==> config.mk <==
export PLATFORM = asap7
export DESIGN_NAME = vga_timing_out
export DESIGN_NICKNAME = d
export VERILOG_FILES = /design/src/rtl/vga_pkg.sv /design/src/rtl/sig_delay.sv /design/src/rtl/vga_timing_out.sv
export SDC_FILE = /design/constraint.sdc
export NUM_CORES = 1
export LEC_CHECK = 0
export BUFFER_PORTS_ARGS = -buffer_cell BUFx2_ASAP7_75t_R
export CAP_MARGIN = 10
export CORE_ASPECT_RATIO = 0.7
export CORE_MARGIN = 2.5
export CORE_UTILIZATION = 58
export CORNER = TC
export CTS_CLUSTER_SIZE = 10
export DETAILED_ROUTE_END_ITERATION = 10
export PLACE_DENSITY = 0.86
export RECOVER_POWER = 25
export SETUP_SLACK_MARGIN = 5.0
export SLEW_MARGIN = 20
export SYNTH_ARGS = -nofsm -noshare
export SYNTH_HDL_FRONTEND = slang
export SYNTH_SLANG_ARGS = --single-unit
==> constraint.sdc <==
# times in ps, capacitances in fF
create_clock -name clk -period 620 [get_ports clk]
set_input_delay 93 -clock clk [delete_from_list [all_inputs] [get_ports clk]]
set_output_delay 93 -clock clk [all_outputs]
set_load 0.5 [all_outputs]
==> src/rtl/vga_pkg.sv <==
// Timing constants and shared types for the 1440x900 raster and the snake display.
package vga_pkg;

    localparam int CNT_W    = 11;
    localparam int COLOUR_W = 4;

    localparam int H_ACTIVE = 1440;
    localparam int H_FP     = 80;
    localparam int H_SYNC   = 152;
    localparam int H_BP     = 232;
    localparam int H_TOTAL  = H_ACTIVE + H_FP + H_SYNC + H_BP;

    localparam int V_ACTIVE = 900;
    localparam int V_FP     = 1;
    localparam int V_SYNC   = 3;
    localparam int V_BP     = 28;
    localparam int V_TOTAL  = V_ACTIVE + V_FP + V_SYNC + V_BP;

    localparam int HS_START = H_ACTIVE + H_FP;
    localparam int HS_END   = HS_START + H_SYNC;
    localparam int VS_START = V_ACTIVE + V_FP;
    localparam int VS_END   = VS_START + V_SYNC;

    localparam logic HS_POL = 1'b0;
    localparam logic VS_POL = 1'b1;

    localparam int PIPE_DLY = 1;

    // Playfield border shared with the draw controller.
    localparam int BORDER_LO   = 16;
    localparam int BORDER_HI_X = 1424;
    localparam int BORDER_HI_Y = 880;

    typedef struct packed {
        logic hs;
        logic vs;
        logic act;
    } ctrl_t;

    function automatic logic in_window(input logic [CNT_W-1:0] value,
                                       input int lo, input int hi);
        return (value >= CNT_W'(lo)) && (value < CNT_W'(hi));
    endfunction

endpackage

==> src/rtl/sig_delay.sv <==
// Fixed-depth register delay line with an asynchronous active-low reset to RST_VAL.
module sig_delay #(
    parameter int               WIDTH   = 1,
    parameter int               DEPTH   = 1,
    parameter logic [WIDTH-1:0] RST_VAL = '0
) (
    input  logic             clk,
    input  logic             rst,
    input  logic [WIDTH-1:0] d,
    output logic [WIDTH-1:0] q
);

    logic [WIDTH-1:0] stage [DEPTH];

    always_ff @(posedge clk or negedge rst) begin
        if (!rst) begin
            for (int i = 0; i < DEPTH; i++) stage[i] <= RST_VAL;
        end else begin
            stage[0] <= d;
            for (int i = 1; i < DEPTH; i++) stage[i] <= stage[i-1];
        end
    end

    assign q = stage[DEPTH-1];

endmodule

==> src/rtl/vga_timing_out.sv <==
// Raster counters, sync/blank decode and the pin output register, aligned to the draw controller latency.
module vga_timing_out
    import vga_pkg::*;
#(
    parameter int   H_ACT     = H_ACTIVE,
    parameter int   H_FRONT   = H_FP,
    parameter int   H_SW      = H_SYNC,
    parameter int   H_BACK    = H_BP,
    parameter int   V_ACT     = V_ACTIVE,
    parameter int   V_FRONT   = V_FP,
    parameter int   V_SW      = V_SYNC,
    parameter int   V_BACK    = V_BP,
    parameter logic HSYNC_POL = HS_POL,
    parameter logic VSYNC_POL = VS_POL,
    parameter int   DRAW_DLY  = PIPE_DLY
) (
    input  logic                clk,
    input  logic                rst,
    input  logic [COLOUR_W-1:0] draw_r,
    input  logic [COLOUR_W-1:0] draw_g,
    input  logic [COLOUR_W-1:0] draw_b,
    output logic [CNT_W-1:0]    curr_x,
    output logic [CNT_W-1:0]    curr_y,
    output logic [COLOUR_W-1:0] vga_r,
    output logic [COLOUR_W-1:0] vga_g,
    output logic [COLOUR_W-1:0] vga_b,
    output logic                vga_hs,
    output logic                vga_vs,
    output logic                frame_tick,
    output logic                active
);

    localparam int H_TOT   = H_ACT + H_FRONT + H_SW + H_BACK;
    localparam int V_TOT   = V_ACT + V_FRONT + V_SW + V_BACK;
    localparam int HS_BEG  = H_ACT + H_FRONT;
    localparam int VS_BEG  = V_ACT + V_FRONT;

    localparam logic [CNT_W-1:0] H_LAST  = CNT_W'(H_TOT - 1);
    localparam logic [CNT_W-1:0] V_LAST  = CNT_W'(V_TOT - 1);
    localparam logic [CNT_W-1:0] V_PRE_BLANK = CNT_W'(V_ACT - 1);

    localparam ctrl_t CTRL_IDLE = '{hs: ~HSYNC_POL, vs: ~VSYNC_POL, act: 1'b0};

    logic [CNT_W-1:0] hcnt;
    logic [CNT_W-1:0] vcnt;
    logic             h_wrap;
    logic             v_wrap;
    ctrl_t            ctrl_raw;
    ctrl_t            ctrl_dly;

    assign h_wrap = (hcnt == H_LAST);
    assign v_wrap = (vcnt == V_LAST);

    always_ff @(posedge clk or negedge rst) begin
        if (!rst) begin
            hcnt <= '0;
            vcnt <= '0;
        end else begin
            hcnt <= h_wrap ? '0 : hcnt + 1'b1;
            if (h_wrap) begin
                vcnt <= v_wrap ? '0 : vcnt + 1'b1;
            end
        end
    end

    // Registered one cycle early so the pulse coincides with counters at (0, V_ACT).
    always_ff @(posedge clk or negedge rst) begin
        if (!rst) begin
            frame_tick <= 1'b0;
        end else begin
            frame_tick <= h_wrap && (vcnt == V_PRE_BLANK);
        end
    end

    assign curr_x = hcnt;
    assign curr_y = vcnt;

    always_comb begin
        ctrl_raw     = CTRL_IDLE;
        ctrl_raw.act = (hcnt < CNT_W'(H_ACT)) && (vcnt < CNT_W'(V_ACT));
        ctrl_raw.hs  = in_window(hcnt, HS_BEG, HS_BEG + H_SW) ? HSYNC_POL : ~HSYNC_POL;
        ctrl_raw.vs  = in_window(vcnt, VS_BEG, VS_BEG + V_SW) ? VSYNC_POL : ~VSYNC_POL;
    end

    sig_delay #(
        .WIDTH   ($bits(ctrl_t)),
        .DEPTH   (DRAW_DLY),
        .RST_VAL (CTRL_IDLE)
    ) u_ctrl_delay (
        .clk (clk),
        .rst (rst),
        .d   (ctrl_raw),
        .q   (ctrl_dly)
    );

    // Colour and control meet here so every pin changes on the same edge.
    always_ff @(posedge clk or negedge rst) begin
        if (!rst) begin
            vga_r  <= '0;
            vga_g  <= '0;
            vga_b  <= '0;
            vga_hs <= ~HSYNC_POL;
            vga_vs <= ~VSYNC_POL;
            active <= 1'b0;
        end else begin
            vga_r  <= ctrl_dly.act ? draw_r : '0;
            vga_g  <= ctrl_dly.act ? draw_g : '0;
            vga_b  <= ctrl_dly.act ? draw_b : '0;
            vga_hs <= ctrl_dly.hs;
            vga_vs <= ctrl_dly.vs;
            active <= ctrl_dly.act;
        end
    end

endmodule

# Word level (Yosys, flattened, before mapping)
# Cells that the tools add are included.
[classes]
addsub = 2
order_cmp = 6
eq_ne = 3
n_mux = 7
reduce_logical = 4
[ops]
columns = ["cell", "count"]
rows = [
  ["11-bit by 1-bit adder with 11-bit output (second input constant)", 2],
  ["11-bit by 10-bit equality test with 1-bit output (second input constant)", 2],
  ["11-bit by 10-bit less-than comparator with 1-bit output (second input constant)", 2],
  ["11-bit less-than comparator (second input constant)", 2],
  ["11-bit 2-to-1 mux", 2],
  ["4-bit 2-to-1 mux", 3],
  ["11-bit equality test (second input constant)", 1],
  ["11-bit by 10-bit greater-or-equal comparator with 1-bit output (second input constant)", 1],
  ["11-bit greater-or-equal comparator (second input constant)", 1],
  ["1-bit logical AND", 4],
  ["1-bit 2-to-1 mux", 2],
]
[word_totals]
reg_bits = 41
inputBits = 14
word_cells = 32

# Depth between registers and ports, before layout
# Gate-level depths: netlist of the first run.
[depth]
depth_word = 3
ltp_mapped = 6
depth_no_buf = 4

# By module
# From an unflattened synthesis of the first run, not the netlist that was laid out.
[unflattened]
cells_unflattened = 182
hier_area_um2 = 27.833
[modules_own_cells]
columns = ["mod", "n_inst", "cells_each", "area_each_um2", "seq_area_each_um2"]
rows = [
  ["vga_timing_out", 1, 175, 26.434, 14.405],
  ["sig_delay", 1, 7, 1.400, 1.137],
]

# Worst setup path before layout of the first run
# Ideal clock, no wire load.
[synth_path]
path_kind = "register to register"
from = "register hcnt[0], in the netlist curr_x[0]"
to = "register vcnt[5], in the netlist curr_y[5]"
setup_time_ps = 8.5
t_arrival_ps = 294.6
slack_ps = 316.9
stages_incl_launch_ff = 7
path_buffers = 2
cell_sequence = "DFFASRHQNx1 > OR4x1 > BUFx6f > OR5x1 > BUFx6f > OR4x1 > OA211x2"
[synth_between]
elab_chain_cells = 1
[synth_lines]
columns = ["element", "line_no", "text"]
rows = [
  ["from (decl)", "vga_timing_out.sv:44", "logic [CNT_W-1:0] hcnt;"],
  ["from (signal assigned)", "vga_timing_out.sv:59", "hcnt <= h_wrap ? '0 : hcnt + 1'b1;"],
  ["11-bit equality test", "vga_timing_out.sv:51", "assign h_wrap = (hcnt == H_LAST);"],
  ["to (signal assigned)", "vga_timing_out.sv:61", "vcnt <= v_wrap ? '0 : vcnt + 1'b1;"],
  ["to (decl)", "vga_timing_out.sv:45", "logic [CNT_W-1:0] vcnt;"],
]
# No other way between the ends.
# A chain may end at the register's enable or synchronous reset.

# Final worst setup path of the first run
# Same ends and word-level chain as after synthesis.

==> results of run 1 <==
## metal layers
layer  up-vias  track usage
M1         752            -
M2        1026        0.112
M3         157       0.0772
M4          20       0.0350
M5           0       0.0167
M6           0            0
M7           -            0
## power groups by stage
stage | combinational (mW) | clock (mW) | sequential [mW]
2_1_floorplan | 0.00341 | 0 | 0.0549
3_3_place_gp | 0.00766 | 0 | 0.0550
3_5_place_dp | 0.00775 | 0 | 0.0550
4_1_cts | 0.00776 | 0.0476 | 0.0531
5_1_grt | 0.00836 | 0.0501 | 0.0531
6_report | 0.00773 | 0.0475 | 0.0530
## sequential cells by signal (all words and copies together), names as in the netlist
signal / flops
u_ctrl_delay.q: 3
frame_tick: 1
vga_g: 4
vga_hs: 1
curr_y: 11
vga_b: 4
curr_x: 11
vga_vs: 1
vga_r: 4
active: 1
## area by class of cell
| type | count | area share |
|---|---|---|
| well taps | 42 | 0.0346 |
| tie cells | 41 | 0.0507 |
| multi-input cells | 98 | 0.294 |
| flip-flops and latches | 41 | 0.439 |
| clock inverters | 1 | 0.00289 |
| clock buffers | 7 | 0.0210 |
| inverters | 42 | 0.0523 |
| repair buffers | 51 | 0.105 |
## cells in the mapped netlist (4+ instances only)
cell type	n
AND3x1	7
XNOR2x2	8
AND5x1	4
OA211x2	4
NOR2x1	5
DFFASRHQNx1	41
OR5x1	4
INVx1	41
AO21x1	5
AND4x1	4
BUFx2	5
OR3x1	13
OR4x1	7
AND2x2	16
## through the flow
| step | utilization | cells |
|---|---|---|
| detailed placement | 0.732 | 315 |
| global route | 0.750 | 323 |
| floorplan | - | 230 |
| CTS | 0.750 | 323 |
| global placement | 0.732 | 315 |
| finish | 0.750 | 323 |
## how the worst max path moves through the flow
stage	from	slack, ps	to
after floorplan	curr_x[0]$_DFF_PN0_	317	curr_y[5]$_DFFE_PN0P_
after global routing	curr_x[0]$_DFF_PN0_	270	curr_y[5]$_DFFE_PN0P_
final	curr_x[0]$_DFF_PN0_	278	curr_y[5]$_DFFE_PN0P_
after detailed placement	curr_x[0]$_DFF_PN0_	284	curr_y[5]$_DFFE_PN0P_
after CTS	curr_x[0]$_DFF_PN0_	281	curr_y[5]$_DFFE_PN0P_
after global placement	curr_x[0]$_DFF_PN0_	289	curr_y[5]$_DFFE_PN0P_
## critical path, cell delays in order, from the launching register on
cell,delay (ps)
DFFASRHQNx1,88
OR4x1,68
OR5x1,86
OR4x1,55
OA211x2,42
## kinds of logic (layout without fill, tap and decap cells)
kind of cell,count (synthesis),count (layout),synth area share
AOI/OAI and AO/OA,17,17,0.0668
xor gates and xnor gates,9,9,0.0505
buffers and inverters,50,101,0.0908
DFF,41,41,0.544
other,1,41,0.00153
and+or+nand+nor,72,72,0.246
==> results.tsv, run 1 <==
stage	metric	value	unit
status	status	finished, final reports clean	
synthesis	async_flop_share	1.00	
placement	preCtsSetupSlack	284	ps
global_routing	grt_start_max_net_pins	42	
worst_setup_path	r2r_start	curr_x[0]$_DFF_PN0_	
layout	final_common_cell	BUFx2	
die	design.die.area	146	sq um
synthesis	synth_warnings	1	
die	ioPinCount	52	
global_routing	grt-ovfl-total	0	
die	fp.dieH	10.9	um
route	ant_nets	0	
timing	slew_viol_final	0	
timing	rsz0062_at_grt	false	
clocking	path_clk_slew	40	ps
timing	max_slew_margin	0.435	
die	fp.dieW	13.4	um
synthesis	ys_types	29	
timing	worstMarginPinSlew	181	ps
die	core_region_area	47.2	sq um
layout	final_cell_mix	BUFx2 (56), INVx1 (41), DFFASRHQNx1 (41), TIEHIx1 (41), AND2x2 (16)	
timing	hold_violations	0	
layout	area_delta_synth_final	23.8	%
layout	multi_input_area	10.4	sq um
synthesis	avgSynthCellArea	0.150	sq um
global_routing	grt_pass1_vias	1790	
timing	finalCritPeriodShare	0.552	
worst_setup_path	arrival	396	ps
timing	finalCriticalPeriod	342	ps
hold_path	hold_path_end	vga_vs$_DFF_PN0_	
synthesis	syn_inst	190	
power_and_ir_drop	netSwitchingPower	31.0	uW
clocking	cts_resized	0	
placement	gp_congestion	0.494	
layout	drive_gt1_frac	0.345	
placement	dpl_cell_area	34.5	sq um
clocking	cts_buffer_depth	2	
die	rows	21	
layout	postLayoutCellArea	35.4	sq um
route	avgViaCountPerCell	6.05	
synthesis	synth-seq-area-share	0.544	
layout	nets	294	
route	route.layer.m2.wl	224	um
hold_path	hp-start	u_ctrl_delay.q[1]$_DFF_PN0_	
clocking	cts_buffers	5	
power_and_ir_drop	power.total	108	uW
power_and_ir_drop	peakVddDrop	1220	uV
hold_path	hold_depth	1	
synthesis	synth_ff_type	DFFASRHQNx1	
synthesis	synthTopCellsByArea	DFFASRHQNx1 (54%), INVx1 (6.3%), AND2x2 (4.9%), XNOR2x2 (4.5%), OR3x1 (4.0%)	
synthesis	synth_area	28.6	sq um
power_and_ir_drop	p_sw_frac	0.287	
clocking	cts_htree_levels	2	
timing	fmax	2920	MHz
clocking	cts_setup_buffers	0	
worst_setup_path	crit_type	reg -> reg	
clocking	cts_tree	built	
power_and_ir_drop	comb_power_share	0.071	
timing	whs	44.4	ps
route	drc	0	
worst_setup_path	reg2reg_slack	278	ps
run	cap_violations	0	
timing	setup_viol	0	
worst_setup_path	required	674	ps
worst_setup_path	endpoint_kind	flip-flop	
die	start_util	0.606	
route	drtIter0Drc	64	
power_and_ir_drop	power.leakage	26.0	nW
clocking	hold_buffers	0	
route	drt_first_pass_iters	3	
timing	final.setup.tns	0	ps
worst_setup_path	r2r_cells	4	
power_and_ir_drop	power_frac_seq	0.490	
synthesis	synth_top_area_frac	0.544	
layout	nFillCells	252	
placement	place_hpwl	464	um
worst_setup_path	start_kind	flip-flop	
global_routing	track_usage	0.0484	
power_and_ir_drop	pwr_density_cell	3060	mW/mm^2
clocking	clk_latency	56	ps
power_and_ir_drop	cellInternalPower	77.2	uW
worst_setup_path	crit_path_max_fanout	9	
global_routing	grt_pass1_wl	919	um
timing	fin_skew	5.14	ps
synthesis	synth_seq_cells	41	
route	highest_layer	M5	
synthesis	synth_top_area_cell	DFFASRHQNx1	
route	wl_m3	235	um
route	wire_per_inst	1.79	um
worst_setup_path	reg2reg_to	curr_y[5]$_DFFE_PN0P_	
power_and_ir_drop	p_clk_frac	0.439	
hold_path	hold_path.class	reg -> reg	
route	m4_length	93	um
placement	io_buffer_count	51	
timing	setup_ws	278	ps
route	routed_wl	577	um
clocking	cts_sinks	41	
clocking	cts_root_buffer	BUFx2	
layout	register_area	15.5	sq um
route	vias	1955	
layout	diodes	0	
Note: power is estimated with default switching activity, not from simulation.
==> run 2: changes to the inputs <==
--- a/config.mk
+++ b/config.mk
@@ -5,15 +5,16 @@
 export SDC_FILE = /design/constraint.sdc
 export NUM_CORES = 1
 export LEC_CHECK = 0
+export ABC_AREA = 1
 export BUFFER_PORTS_ARGS = -buffer_cell BUFx2_ASAP7_75t_R
 export CAP_MARGIN = 10
 export CORE_ASPECT_RATIO = 0.7
 export CORE_MARGIN = 2.5
-export CORE_UTILIZATION = 58
+export CORE_UTILIZATION = 55
 export CORNER = TC
 export CTS_CLUSTER_SIZE = 10
 export DETAILED_ROUTE_END_ITERATION = 10
-export PLACE_DENSITY = 0.86
+export PLACE_DENSITY = 0.81
 export RECOVER_POWER = 25
 export SETUP_SLACK_MARGIN = 5.0
 export SLEW_MARGIN = 20
==> constraint.sdc (replaced) <==
# times in ps, capacitances in fF
create_clock -name clk -period 350 [get_ports clk]
set_input_delay 52.5 -clock clk [delete_from_list [all_inputs] [get_ports clk]]
set_output_delay 52.5 -clock clk [all_outputs]
set_load 0.5 [all_outputs]
==> run 2 against run 1 <==
Effect of this change:
- sequential power increased by 77%
- sequential share of layout area decreased by 2.6 points
- via count increased by 2.5%
- total power increased by 62%
- maximum frequency increased by 13%
- critical path depth increased by 3
- utilization decreased by 3.6 points
==> results.tsv, run 2 <==
stage	metric	value	unit	change
clocking	path_clk_slew	41	ps	+2 ps
global_routing	track_usage	0.0475		-0.000904
worst_setup_path	start_kind	flip-flop		
global_routing	grt-ovfl-total	0		unchanged
timing	fmax	3310	MHz	+13%
die	core_region_area	52.6	sq um	+12%
die	rows	22		+4.8%
die	start_util	0.581		-0.0249
synthesis	synth_area	30.6	sq um	+7.0%
synthesis	avgSynthCellArea	0.146	sq um	-2.7%
worst_setup_path	reg2reg_slack	48	ps	-230 ps
status	status	finished, final reports clean		
die	ioPinCount	52		unchanged
synthesis	synth_ff_type	DFFASRHQNx1		
worst_setup_path	critPathCapture	curr_y[10]$_DFFE_PN0P_		
clocking	hold_buffers	0		unchanged
worst_setup_path	r2r_cells	7		+3
synthesis	synth_warnings	1		unchanged
placement	io_buffer_count	51		unchanged
global_routing	grt_start_max_net_pins	42		unchanged
clocking	clk_latency	56	ps	about the same
synthesis	synth_seq_cells	41		unchanged
worst_setup_path	crit_path_max_fanout	17		+8
worst_setup_path	cpMostUsedCell	NOR2x2		
layout	nets	319		+8.5%
clocking	cts_buffer_depth	2		unchanged
power_and_ir_drop	pwr_density_cell	4670	mW/mm^2	+53%
timing	whs	6.87	ps	-37.5 ps
layout	nFillCells	319		+27%
layout	register_area	15.5	sq um	unchanged
layout	final_cell_mix	BUFx2 (56), DFFASRHQNx1 (41), TIEHIx1 (41), INVx1 (39), AND2x2 (22)		
route	routed_wl	590	um	+2.3%
worst_setup_path	endpoint_kind	flip-flop		
clocking	cts_buffers	5		unchanged
power_and_ir_drop	power.total	176	uW	+62%
timing	finalCritPeriodShare	0.864		+0.311
power_and_ir_drop	peakVddDrop	2570	uV	+110%
synthesis	ys_types	25		-14%
route	drt_first_pass_iters	2		-1
placement	place_hpwl	486	um	+4.8%
clocking	cts_htree_levels	2		unchanged
synthesis	yosys-top-cells-count	DFFASRHQNx1 (41), INVx1 (39), AND2x2 (22)		
timing	hold_violations	0		unchanged
worst_setup_path	slowest_delay	87	ps	about the same
synthesis	syn_inst	209		+10%
timing	finalCriticalPeriod	302	ps	-40.2 ps
timing	slew_viol_final	0		unchanged
clocking	cts_sinks	41		unchanged
layout	final_common_cell	BUFx2		
clocking	cts_tree	built		
worst_setup_path	arrival	355	ps	-42 ps
worst_setup_path	required	402	ps	-271 ps
timing	setup_viol	0		unchanged
route	vias	2004		+2.5%
timing	fin_skew	5.80	ps	+0.661 ps
power_and_ir_drop	power.leakage	29.4	nW	+13%
clocking	cts_setup_buffers	0		unchanged
die	fp.dieW	13.9	um	+3.9%
synthesis	synthTopCellsByArea	DFFASRHQNx1 (51%), AND2x2 (6.3%), OAI21x1 (5.7%), INVx1 (5.6%), XOR2x2 (5.2%)		
layout	drive_gt1_frac	0.353		+0.00775
route	ant_nets	0		unchanged
global_routing	grt_pass1_vias	1898		+6.0%
worst_setup_path	crit_type	reg -> reg		
die	fp.dieH	11.2	um	+3.4%
run	cap_violations	0		unchanged
route	drtIter0Drc	49		-23%
synthesis	synth_top_area_cell	DFFASRHQNx1		
timing	final.setup.tns	0	ps	unchanged
synthesis	synth_top_area_frac	0.508		-0.0355
worst_setup_path	cp_cell_sequence	NOR2x2 > NAND2x2 > NOR2x2 > AND3x1 > INVx8 > NAND2x1 > OAI21x1		
synthesis	synth_most_common_cell	DFFASRHQNx1		
timing	rsz0062_at_grt	false		
placement	gp_congestion	0.550		+11%
timing	worstMarginPinSlew	180	ps	-0.715 ps
die	design.die.area	156	sq um	+7.4%
synthesis	async_flop_share	1.00		unchanged
layout	multi_input_area	12.3	sq um	+19%
worst_setup_path	startpoint	curr_x[0]$_DFF_PN0_		
layout	diodes	0		unchanged
route	wire_per_inst	1.69	um	-5.6%
layout	area_delta_synth_final	22.8	%	
worst_setup_path	cpMaxStageDelayCell	DFFASRHQNx1		
timing	max_slew_margin	0.437		+0.00223
clocking	cts_resized	0		unchanged
hold_path	hold_path.class	in -> reg		
synthesis	synth-seq-area-share	0.508		-0.0355
route	avgViaCountPerCell	5.73		-5.4%
global_routing	grt_pass1_wl	946	um	+2.9%
clocking	cts_root_buffer	BUFx2		
route	drc	0		unchanged
worst_setup_path	reg2reg_to	curr_y[10]$_DFFE_PN0P_		
worst_setup_path	r2r_start	curr_x[0]$_DFF_PN0_		
==> run 2: cell types whose count changed after synthesis, moves of 8 or more <==
cell     change
NAND2x1     +15
XOR2x2       +9
NOR2x1      +12
OAI21x1     +13
XNOR2x2      -8
OR3x1       -12
==> run 2: final cells by class <==
class | count | share of cell area
sequential | 41 | 0.414
multi-input combinational | 119 | 0.328
timing repair buffer | 52 | 0.101
inverter | 45 | 0.0578
tie | 41 | 0.0477
tap | 44 | 0.0342
clock buffer | 5 | 0.00970
clock inverter | 3 | 0.00699
==> run 2: how the worst min path moves through the flow <==
stage,startpoint,end,slack [ps],depth (start not counted)
after floorplan,rst,u_ctrl_delay.q[2]$_DFF_PN1_,26,0
after global placement,u_ctrl_delay.q[2]$_DFF_PN1_,vga_hs$_DFF_PN1_,47,1
after detailed placement,u_ctrl_delay.q[2]$_DFF_PN1_,vga_hs$_DFF_PN1_,47,1
after CTS,draw_b[2],vga_b[2]$_DFF_PN0_,6,2
after global routing,draw_g[2],vga_g[2]$_DFF_PN0_,3,2
final,draw_r[3],vga_r[3]$_DFF_PN0_,7,2
==> run 2: cells by family after synthesis <==
group | count (synthesis) | synth area share
buffers and inverters | 48 | 0.0868
AO/OA/AOI/OAI | 25 | 0.0901
other | 1 | 0.00143
AND/OR/NAND/NOR | 84 | 0.261
flip-flops | 41 | 0.508
XOR/XNOR | 10 | 0.0525
==> run 2: report_power, final <==
part / switching, mW / internal, mW
clock network: 0.0488 / 0.0191
logic: 0.00800 / 0.00572
registers: 0.000618 / 0.0933
total: 0.0574 / 0.118
==> run 2: through the flow <==
stage / util / std cells / instance area, sq um / worst slack, ps
after global routing: 0.714 / 350 / 37.6 / 38.3
after global placement: 0.702 / 342 / 36.9 / 62.2
final: 0.714 / 350 / 37.6 / 47.7
after detailed placement: 0.702 / 342 / 36.9 / 54.8
after CTS: 0.714 / 350 / 37.6 / 51.7
after floorplan: - / 249 / 32.3 / 95.5
==> run 2: critical path, delay by kind of cell, from the launching register on <==
family                 cells  cell delay, ps
and+or+nand+nor            5             157
DFF                        1              87
buffers and inverters      1              34
AOI/OAI and AO/OA          1              14
==> run 2: metal layers <==
layer / up-vias / wire (um) / track usage
M1: 777 / - / -
M2: 1072 / 242 / 0.110
M3: 125 / 240 / 0.0805
M4: 30 / 68 / 0.0243
M5: 0 / 38 / 0.0198
M6: 0 / 0 / 0
M7: - / 0 / 0
==> run 3: changes to the inputs <==
--- a/config.mk
+++ b/config.mk
@@ -9,7 +9,6 @@
 export BUFFER_PORTS_ARGS = -buffer_cell BUFx2_ASAP7_75t_R
 export CAP_MARGIN = 10
 export CORE_ASPECT_RATIO = 0.7
-export CORE_MARGIN = 2.5
 export CORE_UTILIZATION = 55
 export CORNER = TC
 export CTS_CLUSTER_SIZE = 10
==> run 3 against run 2 <==
Effect of this change:
- via count grew 0.60%
- combinational power about the same
- final cell count rose by 0.29%
- non-clock buffer count up 1
- sequential cell count is the same
- routed wire length shrank 12%
- sequential power is essentially flat
- first-iteration DRC count is 14% higher
- clock power rose by 2%
- clock skew grew 0.50 ps
- setup slack better by 5.2 ps
- die area is 43% lower
- largest cell class unchanged
- highest routed layer unchanged
==> results.tsv, run 3 (synthesized netlist as in run 2, its figures left out) <==
stage	metric	value	unit	change
status	status	finished, final reports clean		
layout	area_delta_synth_final	23.1	%	
timing	final.setup.tns	0	ps	unchanged
placement	gp_congestion	0.526		-4.4%
placement	io_buffer_count	51		unchanged
timing	fin_skew	6.30	ps	+0.501 ps
worst_setup_path	crit_type	reg -> reg		
route	drt_first_pass_iters	3		+1
layout	final_common_cell	BUFx2		
layout	diodes	0		unchanged
clocking	cts_resized	0		unchanged
clocking	clk_latency	56	ps	about the same
layout	nets	320		+0.31%
clocking	path_clk_slew	41	ps	about the same
hold_path	hold_path.class	in -> async		
global_routing	grt_pass1_wl	849	um	-10%
power_and_ir_drop	peakVddDrop	2210	uV	-14%
placement	place_hpwl	409	um	-16%
layout	multi_input_area	12.3	sq um	unchanged
worst_setup_path	required	386	ps	-16 ps
worst_setup_path	start_kind	flip-flop		
die	core_region_area	52.6	sq um	unchanged
power_and_ir_drop	pwr_density_cell	4700	mW/mm^2	+0.51%
die	rows	22		unchanged
clocking	cts_tree	built		
global_routing	track_usage	0.0737		+0.0263
layout	drive_gt1_frac	0.355		+0.00211
route	drtIter0Drc	56		+14%
clocking	cts_sinks	41		unchanged
layout	nFillCells	285		-11%
worst_setup_path	critPathCapture	curr_y[8]$_DFFE_PN0P_		
clocking	hold_buffers	0		unchanged
clocking	cts_root_buffer	BUFx2		
timing	fmax	3370	MHz	+1.8%
layout	utilization	0.716		+0.00166
layout	register_area	15.5	sq um	unchanged
worst_setup_path	r2r_cells	6		-1
worst_setup_path	r2r_start	curr_x[0]$_DFF_PN0_		
worst_setup_path	crit_path_max_fanout	17		unchanged
timing	finalCritPeriodShare	0.849		-0.0149
power_and_ir_drop	power.total	177	uW	+0.74%
timing	max_slew_margin	0.575		+0.139
worst_setup_path	startpoint	curr_x[0]$_DFF_PN0_		
layout	final_cell_mix	BUFx2 (56), DFFASRHQNx1 (41), TIEHIx1 (41), INVx1 (39), AND2x2 (22)		
timing	worstMarginPinSlew	136	ps	-44.3 ps
route	avgViaCountPerCell	5.74		+0.31%
timing	hold_violations	0		unchanged
worst_setup_path	endpoint_kind	flip-flop		
run	cap_violations	0		unchanged
die	fp.dieH	8.24	um	-27%
route	drc	0		unchanged
timing	finalCriticalPeriod	297	ps	-5.23 ps
global_routing	grt_start_max_net_pins	30		-29%
route	wire_per_inst	1.48	um	-12%
global_routing	grt_pass1_vias	1833		-3.4%
route	routed_wl	521	um	-12%
route	ant_nets	0		unchanged
timing	setup_viol	0		unchanged
die	ioPinCount	52		unchanged
worst_setup_path	reg2reg_slack	53	ps	+5 ps
clocking	cts_buffers	5		unchanged
timing	slew_viol_final	0		unchanged
route	vias	2016		+0.60%
die	start_util	0.581		unchanged
power_and_ir_drop	power.leakage	29.5	nW	+0.35%
clocking	cts_htree_levels	2		unchanged
global_routing	grt-ovfl-total	0		unchanged
die	fp.dieW	10.9	um	-22%
worst_setup_path	reg2reg_to	curr_y[8]$_DFFE_PN0P_		
clocking	cts_buffer_depth	2		unchanged
timing	rsz0062_at_grt	false		
clocking	cts_setup_buffers	0		unchanged
worst_setup_path	arrival	333	ps	-21 ps
die	design.die.area	89.9	sq um	-43%
==> run 3: metrics by stage <==
stage                     instance area, sq um  setup slack, ps  hold WS (ps)  instances
after floorplan                           32.3             95.5          25.8        249
after global placement                    37.0             62.1          47.0        343
after detailed placement                  37.0             56.3          47.7        343
after CTS                                 37.6             52.6          6.25        351
after global routing                      37.6             40.0          3.30        351
final                                     37.6             52.9          6.15        351
==> run 3: power by group <==
group          total [mW]  leakage (nW)  switching [mW]  internal (mW)
registers          0.0939          6.72        0.000599         0.0933
logic              0.0140          22.1         0.00799        0.00594
clock network      0.0690         0.648          0.0499         0.0191
total               0.177          29.5          0.0585          0.118
==> run 3: worst max-delay path, stage by stage (launching register included) <==
cell,delay [ps]
DFFASRHQNx1,86
NOR2x2,23
NAND2x2,17
NOR2x2,19
AND3x1,73
INVx8,35
OAI21x1,22
==> run 3: layer usage <==
layer | up-vias | track usage | routed length (um)
M3 | 136 | 0.131 | 236
M6 | 0 | 0 | 0
M1 | 779 | - | -
M2 | 1074 | 0.178 | 212
M4 | 27 | 0.0331 | 55
M7 | - | 0 | 0
M5 | 0 | 0.0221 | 17
==> run 3: worst min-delay path by stage <==
stage,from,endpoint,slack [ps],depth (start not counted)
after floorplan,rst,u_ctrl_delay.q[2]$_DFF_PN1_,26,0
after global placement,u_ctrl_delay.q[2]$_DFF_PN1_,vga_hs$_DFF_PN1_,47,1
after detailed placement,u_ctrl_delay.q[1]$_DFF_PN0_,vga_vs$_DFF_PN0_,48,1
after CTS,draw_b[1],vga_b[1]$_DFF_PN0_,6,2
after global routing,draw_g[2],vga_g[2]$_DFF_PN0_,3,2
final,rst,curr_y[8]$_DFFE_PN0P_,6,1
==> run 3: layout make-up <==
class                      instances  area share
sequential                        41       0.413
multi-input combinational        119       0.328
timing repair buffer              53       0.103
inverter                          45      0.0577
tie                               41      0.0476
tap                               44      0.0341
clock buffer                       5     0.00968
clock inverter                     3     0.00697
